File: src/rtl/stage1_fetch_queue.sv
// Fetch stage: owns the PC, drives instruction memory, resolves redirects and buffers
// {instr, pc} pairs in a DEPTH-entry FIFO toward decode. Optional: LEGV8_FETCH_MISALIGN_TRAP_EN.
module stage1_fetch_queue #(
  parameter int unsigned           ADDR_W   = 64,
  parameter int unsigned           INSTR_W  = 32,
  parameter int unsigned           DEPTH    = 4,
  parameter logic [ADDR_W-1:0]     RESET_PC = '0,
  parameter int unsigned           PC_STEP  = 4
) (
  input  logic               clk_i,
  input  logic               reset_i,
  output logic [ADDR_W-1:0]  imem_addr_o,
  input  logic [INSTR_W-1:0] imem_rdata_i,
  input  logic               branch_flag_i,
  input  logic               zero_flag_i,
  input  logic               uncond_branch_flag_i,
  input  logic [ADDR_W-1:0]  branch_target_i,
  output logic               if_id_valid_o,
  input  logic               if_id_ready_i,
  output logic [INSTR_W-1:0] if_id_instr_o,
  output logic [ADDR_W-1:0]  if_id_pc_o,
  output logic               fetch_fault_o
);

  localparam int unsigned       PtrW     = (DEPTH > 1) ? $clog2(DEPTH) : 1;
  localparam int unsigned       CntW     = $clog2(DEPTH + 1);
  localparam logic [CntW-1:0]   DepthCnt = CntW'(DEPTH);
  localparam logic [ADDR_W-1:0] PcStep   = ADDR_W'(PC_STEP);

  logic [ADDR_W-1:0]  pc_q, pc_d;
  logic [PtrW-1:0]    rd_ptr_q, rd_ptr_d;
  logic [PtrW-1:0]    wr_ptr_q, wr_ptr_d;
  logic [CntW-1:0]    count_q, count_d;
  logic               fault_q, fault_d;
  logic [INSTR_W-1:0] instr_mem_q [DEPTH];
  logic [ADDR_W-1:0]  pc_mem_q    [DEPTH];

  logic               redirect;
  logic               pop;
  logic               push;
  logic               misaligned;
  logic [ADDR_W-1:0]  target_pc;

  always_comb begin
    redirect = (branch_flag_i & zero_flag_i) | uncond_branch_flag_i;
    pop      = (count_q != '0) & if_id_ready_i;
`ifdef LEGV8_FETCH_MISALIGN_TRAP_EN
    misaligned = (branch_target_i[1:0] != 2'b00);
    target_pc  = branch_target_i;
`else
    misaligned = 1'b0;
    target_pc  = branch_target_i & ~ADDR_W'(3);
`endif
    // A full queue can still accept a fetch when the head leaves on the same edge.
    push = ~redirect & ~fault_q & ((count_q != DepthCnt) | pop);
  end

  always_comb begin
    pc_d     = pc_q;
    rd_ptr_d = rd_ptr_q;
    wr_ptr_d = wr_ptr_q;
    count_d  = count_q;
    fault_d  = fault_q;
    if (redirect) begin
      rd_ptr_d = '0;
      wr_ptr_d = '0;
      count_d  = '0;
      fault_d  = fault_q | misaligned;
      if (!misaligned) begin
        pc_d = target_pc;
      end
    end else begin
      if (pop) begin
        rd_ptr_d = rd_ptr_q + PtrW'(1);
      end
      if (push) begin
        wr_ptr_d = wr_ptr_q + PtrW'(1);
        pc_d     = pc_q + PcStep;
      end
      case ({push, pop})
        2'b10:   count_d = count_q + CntW'(1);
        2'b01:   count_d = count_q - CntW'(1);
        default: count_d = count_q;
      endcase
    end
  end

  always_ff @(posedge clk_i or posedge reset_i) begin
    if (reset_i) begin
      pc_q     <= RESET_PC;
      rd_ptr_q <= '0;
      wr_ptr_q <= '0;
      count_q  <= '0;
      fault_q  <= 1'b0;
    end else begin
      pc_q     <= pc_d;
      rd_ptr_q <= rd_ptr_d;
      wr_ptr_q <= wr_ptr_d;
      count_q  <= count_d;
      fault_q  <= fault_d;
    end
  end

  // Storage needs no reset: outputs are masked whenever the queue is empty.
  always_ff @(posedge clk_i) begin
    if (push) begin
      instr_mem_q[wr_ptr_q] <= imem_rdata_i;
      pc_mem_q[wr_ptr_q]    <= pc_q;
    end
  end

  always_comb begin
    imem_addr_o   = pc_q;
    if_id_valid_o = (count_q != '0);
    if_id_instr_o = if_id_valid_o ? instr_mem_q[rd_ptr_q] : '0;
    if_id_pc_o    = if_id_valid_o ? pc_mem_q[rd_ptr_q] : '0;
    fetch_fault_o = fault_q;
  end

endmodule

File: config.mk
export PLATFORM = ihp-sg13g2
export DESIGN_NAME = stage1_fetch_queue
export DESIGN_NICKNAME = d
export VERILOG_FILES = /design/src/rtl/stage1_fetch_queue.sv
export SDC_FILE = /design/constraint.sdc
export NUM_CORES = 1
export LEC_CHECK = 0
export BUFFER_PORTS_ARGS = -buffer_cell sg13g2_buf_4
export CAP_MARGIN = 20
export CORE_ASPECT_RATIO = 1.5
export CORE_UTILIZATION = 60
export DETAILED_ROUTE_END_ITERATION = 7
export GPL_TIMING_DRIVEN = 0
export PLACE_DENSITY_LB_ADDON = 0.12
export SYNTH_ARGS = -nofsm -noshare
export SYNTH_HDL_FRONTEND = slang
export SYNTH_SLANG_ARGS = --single-unit
File: constraint.sdc
create_clock -name clk_i -period 3.7 [get_ports clk_i]
set_input_delay 0.555 -clock clk_i [delete_from_list [all_inputs] [get_ports clk_i]]
set_output_delay 0.555 -clock clk_i [all_outputs]
set_load 0.01 [all_outputs]
### Word-level counts from Yosys, hierarchy flattened

Memory sizes are Yosys's and may differ from the RTL's.
Cells that the tools add are included.

* bits of input ports: 102
* RAM bits: 384
* output and inout bits: 162
* memories: 2
* register bits after elaboration: 71
* word-level logic and storage cells: 36

Memories
* pc_mem_q: depth 4, width 64, read ports 1, clocked after Yosys merged registers in 0, wr ports 1, line 36 `logic [ADDR_W-1:0] pc_mem_q [DEPTH];`
* instr_mem_q: depth 4, width 32, read ports 1, clocked after Yosys merged registers in 0, wr ports 1, line 35 `logic [INSTR_W-1:0] instr_mem_q [DEPTH];`

* reductions and logical operators: 4
* muxes and demuxes: 12
* bitwise gates (word level): 6
* equal/unequal tests: 3
* add/subtract/negate cells: 5

Operator list (number)
* $mux 64: 3
* $add 64x3->64 const B: 1
* $mux 32: 1
* $mux 2: 4
* $pmux 3 s2: 1
* $reduce_bool 3->1: 2
* $add 2x1->2 const B: 2
* $reduce_bool 2->1: 2
* $add 3x1->3 const B: 1
* $and 1x1->1: 3
* $mux 3: 1
* $ne 3x3->1 const B: 1
* $sub 3x1->3 const B: 1
* $eq 2x1->1 const B: 1
* $eq 2x2->1 const B: 1
* $mux 1: 2
* $or 1x1->1: 2
* $not 1->1: 1

### Longest topological paths before layout

Gate-level depths: netlist of run 1.

* depth after elaboration: 7
* gate-level depth with buffers: 11
* mapped depth without buffers: 6

### Least setup slack after synthesis of run 1

Ideal clock, no wire load.

* path type: register -> output
* start: register rd_ptr_q[0]
* end: output if_id_pc_o[25]
* stages on the path, launching flop included: 6
* data required time: 3145 ps
* buffers on the path: 3
* slack: 1945 ps
* data arrival time: 1200 ps
* path through: dfrbpq_1 -> buf_1 -> buf_2 -> buf_1 -> mux4_1 -> nor2b_1

* longest elaborated chain between the ends: 2

RTL lines
* start: declaration: line 31 `logic [PtrW-1:0] rd_ptr_q, rd_ptr_d;`
* start signal: assignment: line 97 `rd_ptr_q <= rd_ptr_d;`
* $mem_v2 4x64
* $mux 64: line 116 `if_id_pc_o = if_id_valid_o ? pc_mem_q[rd_ptr_q] : '0;`
* end: declaration: line 21 `output logic [ADDR_W-1:0] if_id_pc_o,`

No other way between the ends.

### Final worst setup path of run 1

* start: register rd_ptr_q[0]
* end: output if_id_pc_o[32]

The elaborated chain is that of the path after synthesis.

==> metrics.md, run 1 <==
| Metric | Value |
|---|---|
| Layout fillers | ~2400 |
| Die Ht | roughly 340 um |
| Vias in the first global route | roughly 15000 |
| Ports | roughly 260 |
| Metal2 Routed Length | 44.0 mm |
| Synth Register Bits | between 400 and 500 |
| Gr ovfl total | 0 |
| Fraction of layout cells with a size suffix above 1 | between 10% and 20% |
| Gr usage total | approximately 13% |
| Leading area contributor after synthesis | dfrbpq_1 |
| RSZ-0062 raised after global routing | no |
| CTS Sinks | about 450 |
| Worst-path clk slew | ~0.030 ns |
| Peak supply drop | 4.28 mV |
| Post-route setup slack | 0.689 ns |
| Hold Path Class | flop to flop |
| Max Cap Viol | 0 |
| Fmax | ~330 MHz |
| Register area | approximately 22000 um^2 |
| Placed Area | about 45000 um^2 |
| Slew headroom | 80.5% |
| Metal3 routed WL | ~33 mm |
| Routability cong. | between 0.5 and 0.6 |
| WHS | ~0.29 ns |
| Netlist cell types | 32 |
| Final setup violation count | 0 |
| Clock buffer depth | 3 |
| Vias per cell | between 5 and 6 |
| Post-CTS sizing | 0 |
| Max-fanout violation count | 0 |
| Core box area | between 60000 and 70000 um^2 |
| Syn_area_per_cell | 24.6 um^2 |
| Largest net degree at the start of global routing | 9 |
| DIE WIDTH | 241 um |
| Post-layout util | about three quarters |
| Min cycle time layout | 3.01 ns |
| Fin cells | 2369 |
| Worst setup SP type | flop |
| Initial DRC count | between 600 and 700 |
| Post-synth top area share | between 50% and 60% |
| Die footprint | approximately 83000 um^2 |
| Status | completed |
| Final wirelength | approximately 79 mm |
| Critical path class | flop to output port |
| Clock root buffer | buf_16 |
| CP max stage delay | roughly 0.42 ns |
| Cts bufs inserted | between 60 and 70 |
| Leak | roughly 1300 nW |
| Setup Slack @ Placement | slightly above 1 ns |
| Post-route clock period utilization | 81.4% |
| DP Wirelength | 62.1 mm |
| Arrival time at the worst endpoint | ~2.5 ns |
| Syn Inst Count | roughly 1600 |
| Register area share after synthesis | a little under three fifths |
| Antenna Cells | 0 |
| First-pass GRT wire length | about 120 mm |
| PortBufs | roughly 260 |
| Final ANT Viol Nets | 0 |
| Placed instance count | 2303 |
| Pwr Total | between 10 and 15 mW |
| CP Data Required Time | 3.14 ns |
| Final instance area | between 40000 and 50000 um^2 |
| CTS H-tree lvls | 3 |
| Fin. Hold Viols | 0 |
| Clk_skew | around 0.0054 ns |
| Worst-path cell chain | buf_1 -> buf_2 -> buf_1 -> buf_1 -> buf_1 -> mux4_1 -> nor2b_1 -> buf_4 |
| Drt first pass iters | 4 |
| Power per standard cell area | approximately 300 nW/um^2 |
| CTS tree | built |
| Multi-input combinational cell area | around 15000 um^2 |
| Rows | 81 |
| Crit-path most repeated cell | buf_1 |
| Initial antenna violation count | 0 |
| Routed vias | roughly 14000 |
| Synth area leaders | dfrbpq_1, mux2_1, mux4_1, nor2b_1, nand2_1 |
| Final Max Slew Viols | 0 |
| Drt wl/cell | approximately 33 um |
| Hold_buf cts | 0 |
| Wire length on Metal4 | ~1.9 mm |
| # Taps | 0 |
| Crit-path slowest cell | buf_1 |
| Mapped cell area | around 38000 um^2 |
| Slew @ Worst Pin | between 0.4 and 0.5 ns |
| Syn-to-layout area delta | 26.9% |
| Post-CTS setup buffer count | 0 |
| DRC violations left | 0 |
| TNS Setup | 0 ns |
| CP max FO | 8 |
| Skew-Pair Late Insertion Delay | about 0.29 ns |
| Net count, final | approximately 2500 |
| Initial Util | about three fifths |
| Top Layer Used | Metal4 |
| CP Capture Type | output port |
| Syn. warnings | 1 |
==> path summary, 6_finish.rpt <==
path,startpoint,endpoint,slack [ns],cells after the start
worst max register to register,imem_addr_o[8],imem_addr_o[61],1.41,12
min in group asynchronous,reset_i,imem_addr_o[62],0.70,3
worst min-delay path,pc_mem_q[3][54],pc_mem_q[3][54],0.29,2
worst min register to register,pc_mem_q[3][54],pc_mem_q[3][54],0.29,2
worst max-delay path,rd_ptr_q[0],if_id_pc_o[32],0.69,8
max in group asynchronous,reset_i,imem_addr_o[53],2.17,6
==> routing by layer <==
layer / global-route usage (%) / vias up
Metal1: - / 7192
Metal2: 32.9 / 6621
Metal3: 18.4 / 243
Metal4: 0.342 / 0
Metal5: 0 / -
==> where the power goes <==
part	switching (mW)	internal (mW)
Clock	1.38	2.57
Combinational	0.793	1.36
Sequential	0.464	8.23
Total	2.63	12.2
==> flip-flops by register name (all words and copies together) (netlist names) <==
register	flops
pc_mem_q	248
instr_mem_q	128
imem_addr_o	62
count_q	3
rd_ptr_q	2
wr_ptr_q	2
==> layout make-up <==
class                   count  share of cell area [%]
plain buffers             182                    3.31
clock buffers              66                    6.14
inverters                  10                   0.112
multi-input cells         914                    30.3
flip-flops and latches    445                    45.0
tie cells                 381                    5.71
repair buffers            371                    9.40
==> layout by cell type, fill, tap and decap left out, types with 5 or more instances in the layout <==
cell type / instances
nand3_1: 28
tiehi: 376
dfrbpq_1: 445
nor2_1: 17
and4_1: 5
buf_4: 266
nand4_1: 21
nand2_1: 100
buf_16: 65
nor3_1: 20
buf_2: 69
xor2_1: 33
and2_1: 6
xnor2_1: 26
mux4_1: 94
inv_1: 10
tielo: 5
nor2b_1: 99
mux2_1: 371
buf_8: 6
nand3b_1: 7
buf_1: 213
o21ai_1: 62
or4_1: 5
==> worst max-delay path: cells and delay by family, from the launching register on <==
| family | cells | cell delay [ns] |
|---|---|---|
| muxes | 1 | 0.27 |
| DFF | 1 | 0.17 |
| buffers and inverters | 6 | 1.54 |
| and+or+nand+nor | 1 | 0.19 |
==> kinds of logic after synthesis <==
kind of cell	count (synthesis)	synth area share (%)
simple gates	323	7.56
mux	465	27.0
flops	445	57.2
compound gates	67	1.62
buf+inv	192	4.34
xor+xnor	59	2.25
other cells	2	0.0381
==> synth_stat cells, drive strengths merged <==
| master | count |
|---|---|
| and4 | 5 |
| nor3 | 22 |
| dfrbpq | 445 |
| or2 | 2 |
| mux2 | 371 |
| o21ai | 62 |
| mux4 | 94 |
| a22oi | 2 |
| tiehi | 1 |
| nand2b | 2 |
| nor2 | 17 |
| a21o | 2 |
| xor2 | 33 |
| nand3b | 7 |
| nor4 | 5 |
| or4 | 5 |
| buf | 182 |
| nand3 | 28 |
| tielo | 1 |
| and3 | 4 |
| nand4 | 21 |
| inv | 10 |
| nor2b | 99 |
| xnor2 | 26 |
| nand2 | 100 |
| and2 | 6 |
| a21oi | 1 |
Note: power is estimated with default switching activity, not from simulation.
==> run 2: changes to the inputs <==
Settings changed: CORE_UTILIZATION 60 to 52.
Clock period 3.7 ns to 2.7 ns, I/O delays scaled along.
==> metrics.md, run 2 (same netlist as run 1, synthesis figures left out) <==
| Metric | Value |
|---|---|
| CTS tree | built |
| Hold Path Cell Cnt | 3 (+1) |
| Worst-path clk slew | 0.03 ns (about the same) |
| Final wirelength | 80.5 mm (+2.0%) |
| CTS Sinks | 445 (unchanged) |
| Most frequent cells in the layout | dfrbpq_1, tiehi, mux2_1 |
| Arrival time at the worst endpoint | 2.11 ns (-0.35 ns) |
| Worst setup SP type | flop |
| Net count, final | 2471 (-0.040%) |
| First-pass GRT wire length | 119 mm (+0.68%) |
| Post-CTS setup buffer count | 0 (unchanged) |
| Vias per cell | 5.83 (-1.7%) |
| Status | completed |
| Clock buffer depth | 3 (unchanged) |
| Gr ovfl total | 0 (unchanged) |
| Power per standard cell area | 418 nW/um^2 (+37%) |
| Die Ht | 367 um (+6.7%) |
| Final setup violation count | 0 (unchanged) |
| Commonest non-fill, non-tap cell in the layout | dfrbpq_1 |
| CP Capture Type | output port |
| CTS H-tree lvls | 3 (unchanged) |
| Register area | 21800 um^2 (unchanged) |
| TNS Setup | 0 ns (unchanged) |
| Fmax | 397 MHz |
| Fin. Hold Viols | 0 (unchanged) |
| PortBufs | 256 (unchanged) |
| Die footprint | 93900 um^2 (+13%) |
| Peak supply drop | 8.86 mV (+110%) |
| Routability cong. | 0.564 (+0.12%) |
| Multi-input combinational cell area | 14700 um^2 (unchanged) |
| # Taps | 0 (unchanged) |
| Clock root buffer | buf_16 |
| Crit path buf inv count | 6 (unchanged) |
| Hold Path Class | primary input to flop |
| Slew headroom | 81.5% (+0.94 points) |
| CP max FO | 8 (unchanged) |
| Layout fillers | 3215 (+33%) |
| Final Max Slew Viols | 0 (unchanged) |
| Initial DRC count | 532 (-23%) |
| R2r worst-path depth | 14 (+2) |
| Skew-Pair Late Insertion Delay | 0.29 ns (about the same) |
| Rows | 87 (+7.4%) |
| Post-route clock period utilization | 93.2% |
| Most flops, register | pc_mem_q |
| Leak | 1900 nW (+46%) |
| Max FFs per register | 248 (unchanged) |
| Max-fanout violation count | 0 (unchanged) |
| Routed vias | 13806 (-1.8%) |
| Fraction of layout cells with a size suffix above 1 | 17.5% (+0.26 points) |
| Final ANT Viol Nets | 0 (unchanged) |
| Worst-path cell chain | buf_1 -> buf_2 -> buf_2 -> buf_1 -> buf_4 -> mux4_1 -> nor2b_1 -> buf_4 |
| Max Cap Viol | 0 (unchanged) |
| RSZ-0062 raised after global routing | no |
| DIE WIDTH | 256 um (+6.3%) |
| Slew @ Worst Pin | 0.464 ns (-0.0235 ns) |
| Final instance area | 48400 um^2 (about the same) |
| Clk_skew | 0.00552 ns (+0.000108 ns) |
| Setup Slack @ Placement | 0.0250 ns (-0.990 ns) |
| Initial antenna violation count | 0 (unchanged) |
| Cts bufs inserted | 65 (unchanged) |
| Gr usage total | 11.2% (-1.3 points) |
| CP Data Required Time | 2.30 ns (-0.84 ns) |
| DP Wirelength | 63.5 mm (+2.3%) |
| DRC violations left | 0 (unchanged) |
| Crit path depth | 8 (unchanged) |
| Min cycle time layout | roughly 2.5 ns |
| Antenna Cells | 0 (unchanged) |
| Syn-to-layout area delta | 27.0% (about the same) |
| Core box area | 72600 um^2 (+15%) |
| Post-route setup slack | 0.183 ns (-0.506 ns) |
| Initial Util | 52.5% (-8.1 points) |
| Post-layout util | 66.7% (-10 points) |
| Vias in the first global route | 15097 (-0.32%) |
| Drt wl/cell | 34.0 um (+2.1%) |
| Critical path class | flop to output port |
| Hold_buf cts | 0 (unchanged) |
| CP max stage delay | 0.23 ns (-0.19 ns) |
| Largest net degree at the start of global routing | 9 (unchanged) |
| Largest delay share family, worst path | buffers and inverters |
| Crit-path slowest cell | buf_2 |
| Drt first pass iters | 5 (+1) |
| Ports | 264 (unchanged) |
| Placed Area | 45400 um^2 (about the same) |
## run 2: cell types whose count changed in the layout (fill, tap and decap cells not counted), sizes merged
cell  delta
buf      -1
## run 2: timing repair
action                                  4_1_cts  5_1_grt
resized for setup                             4        3
endpoints found under the setup margin       31       10
cloned                                        0        0
## run 2: area by class of cell
cell class	count	share of cell area [%]
sequential	445	45.0
multi-input combinational	914	30.3
timing repair buffer	370	9.42
clock buffer	66	6.14
tie	381	5.71
buffer	182	3.30
inverter	10	0.112
## run 2: metrics by stage
stage / power, mW / hold WS, ns / std cells
floorplan: 13.8 / 0.262 / 1932
global placement: 14.7 / 0.277 / 2188
detailed placement: 14.9 / 0.282 / 2302
CTS: 20.3 / 0.226 / 2368
global route: 20.9 / 0.231 / 2368
finish: 20.3 / 0.277 / 2368
## run 2: where the power goes
part           switching (mW)  internal, mW
Sequential              0.614          11.3
Combinational            1.08          1.87
Clock                    1.89          3.52
## run 2: final timing paths
path	end	slack, ns	startpoint
worst max-delay path	if_id_pc_o[30]	0.18	rd_ptr_q[0]
worst min-delay path	imem_addr_o[45]	0.28	branch_target_i[45]
worst max register to register	instr_mem_q[1][29]	0.28	count_q[1]
worst min register to register	pc_mem_q[3][45]	0.29	pc_mem_q[3][45]
max in group asynchronous	imem_addr_o[29]	1.27	reset_i
min in group asynchronous	imem_addr_o[5]	0.61	reset_i
## run 2: worst reg2reg max path, stage by stage (launching register included)
cell and delay [ns]:
dfrbpq_1 0.16, buf_2 0.09, nor2_1 0.09, nand2_1 0.06, buf_2 0.10, buf_1 0.20
nand2_1 0.13, nor2_1 0.06, nand2_1 0.06, buf_1 0.18, buf_2 0.15, buf_1 0.31
buf_2 0.21, buf_1 0.27, mux2_1 0.23
## run 2: per-layer routing
metal / routed length [um] / global-route usage, %
Metal2: 42400 / 27.4
Metal3: 36700 / 18.2
Metal4: 1330 / 0.124
Metal5: 24 / 0
==> run 3: changes to the inputs <==
Settings changed: CAP_MARGIN 20 to 0, CTS_BUF_LIST set to sg13g2_buf_16, SETUP_SLACK_MARGIN set to 0.05.
==> metrics.md, run 3 (same netlist as run 1, synthesis figures left out) <==
| Metric | Value |
|---|---|
| Status | completed |
| Max-fanout violation count | 0 (unchanged) |
| Sequential power share | 58.8% (about the same) |
| Die footprint | 93900 um^2 (unchanged) |
| Crit-path most repeated cell | buf_2 |
| Worst setup SP type | flop |
| Hold path startpoint | branch_target_i[45] |
| NetSw | 3.59 mW (about the same) |
| Fin cells | 2368 (unchanged) |
| Drt wl/cell | 34.0 um (about the same) |
| Vias in the first global route | 15097 (unchanged) |
| Cts bufs inserted | 65 (unchanged) |
| WHS | 0.277 ns (+0.000349 ns) |
| Post-CTS setup buffer count | 0 (unchanged) |
| Vias per cell | 5.82 (-0.22%) |
| Initial antenna violation count | 0 (unchanged) |
| Clock root buffer | buf_16 |
| CTS H-tree lvls | 3 (unchanged) |
| Worst Setup SP | rd_ptr_q[0] |
| Routability cong. | 0.564 (unchanged) |
| Final ANT Viol Nets | 0 (unchanged) |
| Pwr Total | 20.2 mW (about the same) |
| Initial Util | 52.5% (unchanged) |
| Die Ht | 367 um (unchanged) |
| Arrival time at the worst endpoint | 2.04 ns (-0.07 ns) |
| First-pass GRT wire length | 119 mm (unchanged) |
| PortBufs | 256 (unchanged) |
| Post-route setup slack | 0.253 ns (+0.0693 ns) |
| Leak | 1900 nW (about the same) |
| Placed instance count | 2302 (unchanged) |
| Final wirelength | 80.4 mm (about the same) |
| Gr ovfl total | 0 (unchanged) |
| Fin. Hold Viols | 0 (unchanged) |
| Placed Area | 45400 um^2 (unchanged) |
| CTS tree | built |
| Worst-path cell chain | buf_1 -> buf_2 -> buf_2 -> buf_1 -> buf_2 -> mux4_1 -> nor2b_1 -> buf_4 |
| Skew-Pair Late Insertion Delay | 0.29 ns (about the same) |
| Setup Slack @ Placement | 0.0250 ns (unchanged) |
| Ports | 264 (unchanged) |
| Power per standard cell area | 418 nW/um^2 (about the same) |
| Hold_buf cts | 0 (unchanged) |
| R2r worst-path depth | 13 (-1) |
| Fmax | 409 MHz (+2.8%) |
| Core box area | 72600 um^2 (unchanged) |
| Logic pwr share | 14.6% (about the same) |
| Slew headroom | 81.4% (about the same) |
| Clock buffer depth | 3 (unchanged) |
| Critical path class | flop to output port |
| Drt first pass iters | 5 (unchanged) |
| Max Cap Viol | 0 (unchanged) |
| CP Capture Type | output port |
| RSZ-0062 raised after global routing | no |
| Net count, final | 2471 (unchanged) |
| Crit-path slowest cell | mux4_1 |
| Most frequent cells in the layout | dfrbpq_1, tiehi, mux2_1 |
| Clk_skew | 0.00631 ns (+0.000795 ns) |
| Fraction of layout cells with a size suffix above 1 | 17.6% (+0.084 points) |
| Antenna Cells | 0 (unchanged) |
| Crit path depth | 8 (unchanged) |
| CTS Sinks | 445 (unchanged) |
| Layout fillers | 3216 (+0.031%) |
| FF-to-FF Start | count_q[1] |
| Post-route clock period utilization | 90.6% (-2.6 points) |
| Switching portion of total power | 17.7% (+0.033 points) |
| CP max stage delay | 0.32 ns (+0.09 ns) |
| Final setup violation count | 0 (unchanged) |
| DP Wirelength | 63.5 mm (unchanged) |
| CP Data Required Time | 2.30 ns (about the same) |
| Hold Path Class | primary input to flop |
| Min cycle time layout | 2.45 ns (-0.0693 ns) |
| TNS Setup | 0 ns (unchanged) |
| # Taps | 0 (unchanged) |
| Largest net degree at the start of global routing | 9 (unchanged) |
| Syn-to-layout area delta | 26.9% (about the same) |
| Crit path buf inv count | 6 (unchanged) |
| Commonest non-fill, non-tap cell in the layout | dfrbpq_1 |
| Initial DRC count | 509 (-4.3%) |
| Gr usage total | 11.2% (unchanged) |
| Int Pwr | 16.7 mW (-0.13%) |
| Post-layout util | 66.7% (about the same) |
| Rows | 87 (unchanged) |
| DRC violations left | 0 (unchanged) |
| CP max FO | 8 (unchanged) |
| Final Max Slew Viols | 0 (unchanged) |
| Peak supply drop | 8.87 mV (+0.11%) |
| Clk pwr share | 26.7% (about the same) |
| DIE WIDTH | 256 um (unchanged) |
| Final instance area | 48400 um^2 (about the same) |
| Routed vias | 13776 (-0.22%) |
| Largest delay share family, worst path | buffers and inverters |
| Slew @ Worst Pin | 0.466 ns (+0.00137 ns) |
| Most flops, register | pc_mem_q |
| Max FFs per register | 248 (unchanged) |
| Hold Path Cell Cnt | 3 (unchanged) |
| Worst-path clk slew | 0.03 ns (about the same) |
==> run 3: changes by cell type in the layout (fill, tap and decap cells not counted), sizes merged <==
cell and change:
inv +1, buf -1
==> run 3: worst register-to-register path: cells and delay by family (launching register included) <==
family / cells / stage delay (ns)
buffers and inverters: 8 / 1.54
DFF: 1 / 0.17
muxes: 1 / 0.23
and+or+nand+nor: 4 / 0.36
==> run 3: layer usage <==
metal	routed length, um	vias to the layer above	part of all wire, %	track usage [%]
Metal5	21	-	0.026	0
Metal4	1320	4	1.6	0.124
Metal3	36700	196	46	18.2
Metal2	42400	6394	53	27.4
Metal1	-	7182	-	-
==> run 3: timing repair <==
action	4_1_cts	5_1_grt
setup endpoints to repair	31	6
gates resized for setup	6	4
pin swaps	0	0
==> run 3: power groups by stage <==
stage	clock, mW	combinational, mW	sequential, mW
finish	5.40	2.95	11.9
detailed placement	0	2.95	12.0
CTS	5.43	2.98	11.9
floorplan	0	2.01	11.7
global placement	0	2.83	11.9
global route	5.65	3.20	12.0
==> run 3: final cells by class <==
class                   instances  area, um^2  area share (%)
tie cells                     381        2770            5.71
multi-input cells             914       14700            30.3
inverters                      10        54.4           0.112
clock buffers                  65        2950            6.09
plain buffers                 182        1600            3.31
repair buffers                370        4570            9.43
clock inverters                 1        10.9          0.0225
flip-flops and latches        445       21800            45.0
==> run 3: path summary, 6_finish.rpt <==
kind	end	slack, ns
setup / recovery	if_id_pc_o[54]	0.25
max in group asynchronous	imem_addr_o[29]	1.27
setup reg to reg	instr_mem_q[0][28]	0.29
hold / removal	imem_addr_o[45]	0.28
hold reg to reg	pc_mem_q[3][45]	0.29
min in group asynchronous	imem_addr_o[5]	0.63
